`src/rtl/pc_sequencer.sv`:
```
// pc_sequencer: owns the fetch PC, arbitrates jump/branch/register redirects,
// generates pipeline flushes, gates advance for debug stepping and drains on HALT.
module pc_sequencer #(
  parameter int unsigned       NBITS        = 32,
  parameter int unsigned       SELBITS      = 2,
  parameter logic [NBITS-1:0]  RESET_PC     = '0,
  parameter int unsigned       DRAIN_CYCLES = 3
) (
  input  logic               clk,
  input  logic               rst_n,
  input  logic               run_mode,
  input  logic               step,
  input  logic               stall,
  input  logic               halt_id,
  input  logic               jump_id,
  input  logic               jreg_id,
  input  logic               branch_ex,
  input  logic [NBITS-1:0]   branch_addr,
  input  logic [NBITS-1:0]   jump_addr,
  input  logic [NBITS-1:0]   reg_addr,
  output logic [NBITS-1:0]   pc,
  output logic [SELBITS-1:0] sel_addr,
  output logic               redirect,
  output logic               flush_if_id,
  output logic               flush_id_ex,
  output logic               pipe_en,
  output logic               halted
);
  localparam int unsigned CW = $clog2(DRAIN_CYCLES + 1);
  localparam logic [SELBITS-1:0] SEL_JMP  = SELBITS'(0);
  localparam logic [SELBITS-1:0] SEL_BR   = SELBITS'(1);
  localparam logic [SELBITS-1:0] SEL_REG  = SELBITS'(2);
  localparam logic [SELBITS-1:0] SEL_NONE = SELBITS'(3);

  typedef enum logic [1:0] {RUN, DRAIN, HALTED} state_t;

  state_t           state_q, state_d;
  logic [NBITS-1:0] pc_q, pc_d;
  logic [CW-1:0]    cnt_q, cnt_d;
  logic             adv;

  always_ff @(posedge clk) begin
    if (!rst_n) begin
      state_q <= RUN;
      pc_q    <= RESET_PC;
      cnt_q   <= '0;
    end else begin
      state_q <= state_d;
      pc_q    <= pc_d;
      cnt_q   <= cnt_d;
    end
  end

  // Outputs are held quiet while reset is asserted, independent of stored state.
  always_comb begin
    state_d     = state_q;
    pc_d        = pc_q;
    cnt_d       = cnt_q;
    sel_addr    = SEL_NONE;
    flush_if_id = 1'b0;
    flush_id_ex = 1'b0;
    adv         = rst_n && (state_q != HALTED) && (run_mode || step);
    if (adv && state_q == RUN) begin
      if (branch_ex) begin
        sel_addr    = SEL_BR;
        pc_d        = branch_addr;
        flush_if_id = 1'b1;
        flush_id_ex = 1'b1;
      end else if (stall) begin
        pc_d = pc_q;
      end else if (jump_id) begin
        sel_addr    = SEL_JMP;
        pc_d        = jump_addr;
        flush_if_id = 1'b1;
      end else if (jreg_id) begin
        sel_addr    = SEL_REG;
        pc_d        = reg_addr;
        flush_if_id = 1'b1;
      end else if (halt_id) begin
        flush_if_id = 1'b1;
        state_d     = DRAIN;
        cnt_d       = '0;
      end else begin
        pc_d = pc_q + NBITS'(4);
      end
    end else if (adv && state_q == DRAIN) begin
      flush_if_id = 1'b1;
      cnt_d       = cnt_q + CW'(1);
      state_d     = (cnt_q == CW'(DRAIN_CYCLES - 1)) ? HALTED : DRAIN;
    end
  end

  assign pc       = pc_q;
  assign redirect = (sel_addr != SEL_NONE);
  assign pipe_en  = adv;
  assign halted   = rst_n && (state_q == HALTED);
endmodule

```
`config.mk`:
```
export PLATFORM = asap7
export DESIGN_NAME = pc_sequencer
export DESIGN_NICKNAME = d
export VERILOG_FILES = /design/src/rtl/pc_sequencer.sv
export SDC_FILE = /design/constraint.sdc
export NUM_CORES = 1
export LEC_CHECK = 0
export BUFFER_PORTS_ARGS = -buffer_cell BUFx2_ASAP7_75t_R
export CAP_MARGIN = 20
export CORE_ASPECT_RATIO = 1.4
export CORE_MARGIN = 2.5
export CORE_UTILIZATION = 50
export CORNER = BC
export CTS_CLUSTER_SIZE = 30
export DETAILED_ROUTE_END_ITERATION = 16
export PLACE_DENSITY = 0.82
export RECOVER_POWER = 50
export SKIP_CTS_REPAIR_TIMING = 1
export SLEW_MARGIN = 20
export SYNTH_ARGS = -nofsm -noshare
export SYNTH_HDL_FRONTEND = slang
export SYNTH_SLANG_ARGS = --single-unit
```
`constraint.sdc`:
```
# times in ps, capacitances in fF
create_clock -name clk -period 695 [get_ports clk]
set_input_delay 139 -clock clk [delete_from_list [all_inputs] [get_ports clk]]
set_output_delay 139 -clock clk [all_outputs]
set_load 2 [all_outputs]
```
==> summary.txt, run 1 <==
Clock network
  • Clock sink count: 36
  • CTS H-tree lvls: 2
  • Clk Latency, worst-skew pair: roughly 42 ps
  • CTS buffer count: 5
  • Clk slew on worst S/H paths: 17 ps
  • Root buffer cell: BUFx4
  • Clock buffer depth: 2
  • CTS tree: built

Setup path
  • Crit path cell chain: BUFx2 > NOR2x1 > AO21x1 > AND3x1 > NOR2x1 > BUFx2
  • Worst Path Max Fanout: 36
  • Setup Crit Path Kind: in2out
  • Crit-path slowest cell: NOR2x1
  • CP required: 556 ps
  • CP top delay family: simple AND/OR/NAND/NOR gates
  • Type of destination of the critical path: primary output
  • WP buf/inv: 2
  • Max stage delay on crit path: 65 ps
  • Worst Setup Start Kind: input pin
  • CP arrival: 318 ps

Synth
  • Largest family of logic cells by synthesized area: compound AO/OA/AOI/OAI gates
  • Post-Synthesis Cell Area: about 44 um2
  • Post-synthesis cell count: between 300 and 400
  • Adder-cell share of the synthesized area: 0%
  • Post-synth top area share: a little under a quarter
  • Cell accounting for the most synthesized area: DFFHQNx1
  • Post-synthesis xor/xnor area fraction: 1.82%
  • Top cells by area, synth: DFFHQNx1 24%, AO221x1 8.3%, OA21x2 7.9%
  • Compound-Gate Fraction of Synth Area: 35.9%
  • Synth warn: 1
  • Register bit total from synthesis: 36
  • Syn_area_per_cell: about 0.11 um2
  • Simple-gate share of the synthesized area: 28.5%
  • Seq/Total Area, Yosys: between 20% and 30%
  • Unique cell type count in the Yosys netlist: 26
  • Syn nets: slightly below 500

Global route
  • Largest net degree at the start of global routing: 43
  • First-pass GRT wire length: 2150 um
  • Total GRT Usage: 8.09%
  • Via count of the first global-routing pass: 4205
  • Total global routing overflow: 0

Routing
  • DR WL/cell: about 2.5 um
  • TritonRoute pass-1 iters: 4
  • Final wirelength: roughly 1500 um
  • DR DRC count: 0
  • Post-DRT Antenna Nets: 0
  • 1st-iter DRT viols: ~160
  • Detailed-route via count: 4333
  • Via-to-Cell Ratio: approximately 7.3

Timing
  • Actual slew at the worst max-slew pin: between 150 and 200 ps
  • Period minus WS final: around 460 ps
  • Max Fclk: ~2200 MHz
  • Final setup fails: 0
  • RSZ-0062 raised after global routing: false
  • TNS Setup: 0 ps
  • Final-report max-slew violation count: 0
  • Period utilization: 65.8%
  • Slew headroom: 46.6%
  • Clock Skew: about 2.7 ps
  • Hold Fails Final Rpt: 0

Placed design
  • Placed inst area: around 54 um2
  • Dpl cells: between 500 and 600
  • Dpl hpwl: 1160 um
  • Count of buffers from port buffering: ~140
  • Routability cong.: approximately 0.58

Cells and area
  • Fin cells: 593
  • Commonest cells after routing, fill and taps aside: 145 x BUFx2, 47 x INVx1, 36 x DFFHQNx1
  • Antenna Cells: 0
  • Fraction of final layout cells sized beyond drive strength 1: 46.6%
  • Commonest non-fill, non-tap cell in the layout: BUFx2
  • Final net count: 617
  • Cell area after layout: 55.2 um2
  • Synthesis-to-layout area growth: 25.7%

Floorplan
  • I/O pin total: about 140
  • Die W: ~13 um
  • Die Ht: around 16 um
  • Die ar.: a little over 200 um2
  • Rows: 40
  • Core box area: roughly 85 um2
  • Initial Util: 51.6%

Pwr
  • P_leak: 32.7 nW
  • Power Dens Cells: between 3000 and 4000 nW/um2
  • Total power: 0.219 mW
  • Max VDD drop: roughly 1.5 mV

Worst hold path
  • Hold Path Class: reg2reg

Job
  • Max cap viols: 0

Outcome
  • Status: finished clean
[layer usage]
metal  track usage [%]  routed length [um]  up-vias
M1                   -                   -     1697
M2                12.8                 378     2151
M3                16.8                 705      384
M4                5.21                 231      101
M5                4.84                 144        0
M6                   0                   0        0
M7                   0                   0        -
[per-stage QoR]
step | setup WS, ps | hold WS [ps] | utilization [%]
4_1_cts | 243 | 48.8 | 64.9
3_3_place_gp | 245 | 48.2 | 64.0
3_5_place_dp | 244 | 48.4 | 64.0
5_1_grt | 232 | 51.2 | 64.9
2_1_floorplan | 303 | 47.0 | -
6_report | 238 | 49.0 | 64.9
[flip-flops by register name (all words and copies together), names as in the netlist]
| register | flops |
|---|---|
| pc | 32 |
| state_q | 2 |
| cnt_q | 2 |
[synthesized netlist by cell type]
library cell	n
OA211x2	15
OA21x2	34
DFFHQNx1	36
AND4x1	8
BUFx6f	2
AO22x1	9
XNOR2x2	5
NOR3x1	2
AOI211x1	2
NAND2x1	16
AND2x2	12
OR5x1	6
NOR2x1	4
OR2x2	18
AO32x1	8
AO21x1	34
OR3x1	17
AO222x2	1
OR4x1	22
OR3x2	2
INVx1	47
AOI21x1	2
AO221x1	25
AND3x1	27
OAI21x1	9
BUFx2	28
[worst register-to-register path, delay by kind of cell, from the launching register on]
| kind | cells | stage delay [ps] |
|---|---|---|
| AOI/OAI and AO/OA | 2 | 30 |
| and+or+nand+nor | 4 | 176 |
| DFF | 1 | 55 |
[logic make-up after synthesis]
family / Yosys count
AO/OA/AOI/OAI: 139
XOR/XNOR: 5
buffers and inverters: 77
flip-flops: 36
AND/OR/NAND/NOR: 134
[cell type report]
| type | instances | area (um2) |
|---|---|---|
| clock buffers | 8 | 0.773 |
| fillers | 488 | 29.9 |
| inverters | 47 | 2.06 |
| multi-input cells | 278 | 29.1 |
| flip-flops and latches | 36 | 10.5 |
| well taps | 80 | 2.33 |
| repair buffers | 144 | 10.5 |
[worst paths after layout]
kind                start  slack (ps)  cells after the start          end
setup / recovery  jump_id         238                      6  flush_if_id
hold / removal      pc[8]          49                      2        pc[8]
setup reg to reg    pc[2]         426                      6       pc[30]
hold reg to reg     pc[8]          49                      2        pc[8]
[power by group]
part | switching [mW] | internal [mW] | leakage (nW)
sequential | 0.00758 | 0.0857 | 5.87
clock | 0.0265 | 0.0244 | 0.554
combinational | 0.0336 | 0.0413 | 26.2
Note: power is estimated with default switching activity, not from simulation.
==> run 2: changes to the inputs <==
--- a/config.mk
+++ b/config.mk
@@ -5,15 +5,16 @@
 export SDC_FILE = /design/constraint.sdc
 export NUM_CORES = 1
 export LEC_CHECK = 0
+export ABC_AREA = 1
 export BUFFER_PORTS_ARGS = -buffer_cell BUFx2_ASAP7_75t_R
 export CAP_MARGIN = 20
 export CORE_ASPECT_RATIO = 1.4
 export CORE_MARGIN = 2.5
-export CORE_UTILIZATION = 50
+export CORE_UTILIZATION = 48
 export CORNER = BC
 export CTS_CLUSTER_SIZE = 30
 export DETAILED_ROUTE_END_ITERATION = 16
-export PLACE_DENSITY = 0.82
+export PLACE_DENSITY = 0.8
 export RECOVER_POWER = 50
 export SKIP_CTS_REPAIR_TIMING = 1
 export SLEW_MARGIN = 20
==> constraint.sdc (replaced) <==
# times in ps, capacitances in fF
create_clock -name clk -period 390 [get_ports clk]
set_input_delay 78 -clock clk [delete_from_list [all_inputs] [get_ports clk]]
set_output_delay 78 -clock clk [all_outputs]
set_load 2 [all_outputs]
==> run 2 against run 1 <==
  * Sequential share of layout area is 3.0 points lower
  * Die area up 17%
  * Global-route usage is 0.45 points lower
  * Clock power increased by 140%
  * Synthesized cell count grew 25%
  * Setup slack got worse by 150 ps
  * Count of clock-buffer cells in the layout stayed put
  * Critical path type is now in2reg
  * Critical endpoint is now pc[10]
  * Largest cell class unchanged
  * Largest power group unchanged
==> summary.txt, run 2 <==
Floorplan
  • Rows: 45 (+13%)
  • Core box area: 108 um2 (+26%)
  • Initial Util: 49.8% (-1.9 points)
  • Die W: 13.9 um (+7.7%)
  • Die Ht: 17.5 um (+8.7%)
  • Die ar.: 244 um2 (+17%)
  • I/O pin total: 144 (unchanged)

Synth
  • Post-synth top area share: 19.6% (-4.3 points)
  • Register bit total from synthesis: 36 (unchanged)
  • Unique cell type count in the Yosys netlist: 30 (+15%)
  • Most frequent cell after synthesis: NAND2x1
  • Synth warn: 1 (unchanged)
  • Ys async rst share: 0% (unchanged)
  • Post-Synthesis Cell Area: 53.5 um2 (+22%)
  • Post-synth top cells: 87 x NAND2x1, 66 x NOR2x1, 63 x INVx1, 37 x AOI21x1, 37 x OAI21x1
  • Top cells by area, synth: DFFHQNx1 20%, NAND2x1 14%, NOR2x1 11%
  • Syn_area_per_cell: 0.110 um2 (-2.4%)
  • Seq/Total Area, Yosys: 19.6% (-4.3 points)
  • Post-synthesis cell count: 488 (+25%)
  • Syn nets: 593 (+20%)
  • Cell accounting for the most synthesized area: DFFHQNx1
  • Synth Flop Type: DFFHQNx1

Timing
  • Final setup fails: 0 (unchanged)
  • Final-report max-slew violation count: 0 (unchanged)
  • Hold Fails Final Rpt: 0 (unchanged)
  • Period minus WS final: 299 ps
  • Max Fclk: ~3300 MHz
  • Period utilization: roughly three quarters
  • Actual slew at the worst max-slew pin: 144 ps (-26.6 ps)
  • RSZ-0062 raised after global routing: false
  • TNS Setup: 0 ps (unchanged)
  • Clock Skew: 2.53 ps (-0.153 ps)
  • Slew headroom: 54.9% (+8.3 points)
  • Setup WS post-layout: 91.0 ps (-147 ps)

Global route
  • Total global routing overflow: 0 (unchanged)
  • Via count of the first global-routing pass: 4675 (+11%)
  • First-pass GRT wire length: 2400 um (+12%)
  • Largest net degree at the start of global routing: 36 (-16%)
  • Total GRT Usage: 7.64% (-0.45 points)

Placed design
  • Routability cong.: 0.574 (-1.8%)
  • Dpl cells: 699 (+19%)
  • Placed inst area: 64.7 um2 (+19%)
  • Post-place setup slack: 55.5 ps (-189 ps)
  • Dpl hpwl: 1320 um (+14%)
  • Count of buffers from port buffering: 143 (unchanged)

Routing
  • Post-DRT Antenna Nets: 0 (unchanged)
  • Final wirelength: 1580 um (+8.2%)
  • 1st-iter DRT viols: 93 (-43%)
  • Via-to-Cell Ratio: 6.58 (-10%)
  • Detailed-route via count: 4649 (+7.3%)
  • DR WL/cell: 2.23 um (-9.2%)
  • TritonRoute pass-1 iters: 4 (unchanged)
  • DR DRC count: 0 (unchanged)

Pwr
  • Total power: 0.434 mW (+98%)
  • Power Dens Cells: 6610 nW/um2 (+67%)
  • Max VDD drop: 2.35 mV (+56%)
  • P_leak: 36.2 nW (+11%)

Clock network
  • CTS H-tree lvls: 2 (unchanged)
  • CTS buffer count: 5 (unchanged)
  • Clock buffer depth: 2 (unchanged)
  • Clk slew on worst S/H paths: 17 ps (about the same)
  • CTS tree: built
  • Clock sink count: 36 (unchanged)
  • Clk Latency, worst-skew pair: 42 ps (about the same)
  • Root buffer cell: BUFx4

Cells and area
  • Cell area after layout: 65.7 um2 (+19%)
  • Antenna Cells: 0 (unchanged)
  • Synthesis-to-layout area growth: 22.8%
  • Fraction of final layout cells sized beyond drive strength 1: 34.4% (-12 points)
  • Fin cells: 707 (+19%)
  • Final net count: 721 (+17%)
  • Fillers: 635 (+30%)
  • Max reg flops: 32 (unchanged)
  • Commonest cells after routing, fill and taps aside: 144 x BUFx2, 87 x NAND2x1, 67 x INVx1
  • Commonest non-fill, non-tap cell in the layout: BUFx2

Setup path
  • Type of destination of the critical path: flip-flop
  • Crit-path slowest cell: INVx2
  • CP arrival: 329 ps (+11 ps)
  • Crit path cell chain: BUFx2 > OA21x2 > AND2x4 > NAND2x2 > NOR2x2 > INVx2 > BUFx3 > NAND2x1 > AOI21x1
  • Worst Path Max Fanout: 29 (-19%)
  • Worst Setup Start Kind: input pin
  • Setup Crit Path Kind: in2reg
  • CP required: 420 ps (-136 ps)
  • Max stage delay on crit path: 67 ps (+2 ps)
  • R2r setup slk: 116 ps (-310 ps)

Job
  • Max cap viols: 0 (unchanged)

Worst hold path
  • Hold Path Class: reg2reg

Outcome
  • Status: finished clean
[run 2: kinds of logic after synthesis]
group	after synthesis	share of synthesized area (%)
simple gates	191	33.4
compound gates	159	34.9
buf+inv	96	10.3
flops	36	19.6
xor+xnor	6	1.82
[run 2: per-layer routing]
metal  wire length [um]  share of wire (%)  track usage (%)  vias to the layer above
M1                    -                  -                -                     1869
M2                  474                 30             12.7                     2388
M3                  760                 48             16.1                      296
M4                  220                 14             5.04                       96
M5                  125                7.9             3.41                        0
M6                    0                  0                0                        0
M7                    0                  0                0                        -
[run 2: path summary, 6_finish.rpt]
check	start	to	cells past startpoint
setup / recovery	rst_n	pc[10]	9
hold / removal	state_q[1]	state_q[1]	1
setup reg to reg	state_q[1]	pc[10]	7
hold reg to reg	state_q[1]	state_q[1]	1
[run 2: stage by stage]
stage          utilization (%)  hold WS (ps)
2_1_floorplan                -          40.0
3_3_place_gp              60.2          41.1
3_5_place_dp              60.2          42.1
4_1_cts                   61.2          42.3
5_1_grt                   61.1          44.6
6_report                  61.1          41.9
[run 2: worst max-delay path, delay by kind of cell]
kind	cells	cell delay (ps)
AND/OR/NAND/NOR	4	82
buffers and inverters	3	125
AO/OA/AOI/OAI	2	28
[run 2: report_power, final]
group          internal (mW)  leakage (nW)  switching (mW)
registers              0.152          5.88          0.0122
logic                 0.0690          29.4          0.0806
clock network         0.0713         0.924          0.0497
[run 2: final cells by class]
type                            instances  area, um2  area share [%]
Clock buffer                            8       1.09            1.66
Inverter                               68       2.99            4.55
Multi-Input combinational cell        356       37.5            57.1
Sequential cell                        36       10.5            16.0
Tap cell                               90       2.62            3.99
Timing Repair Buffer                  149       11.0            16.7
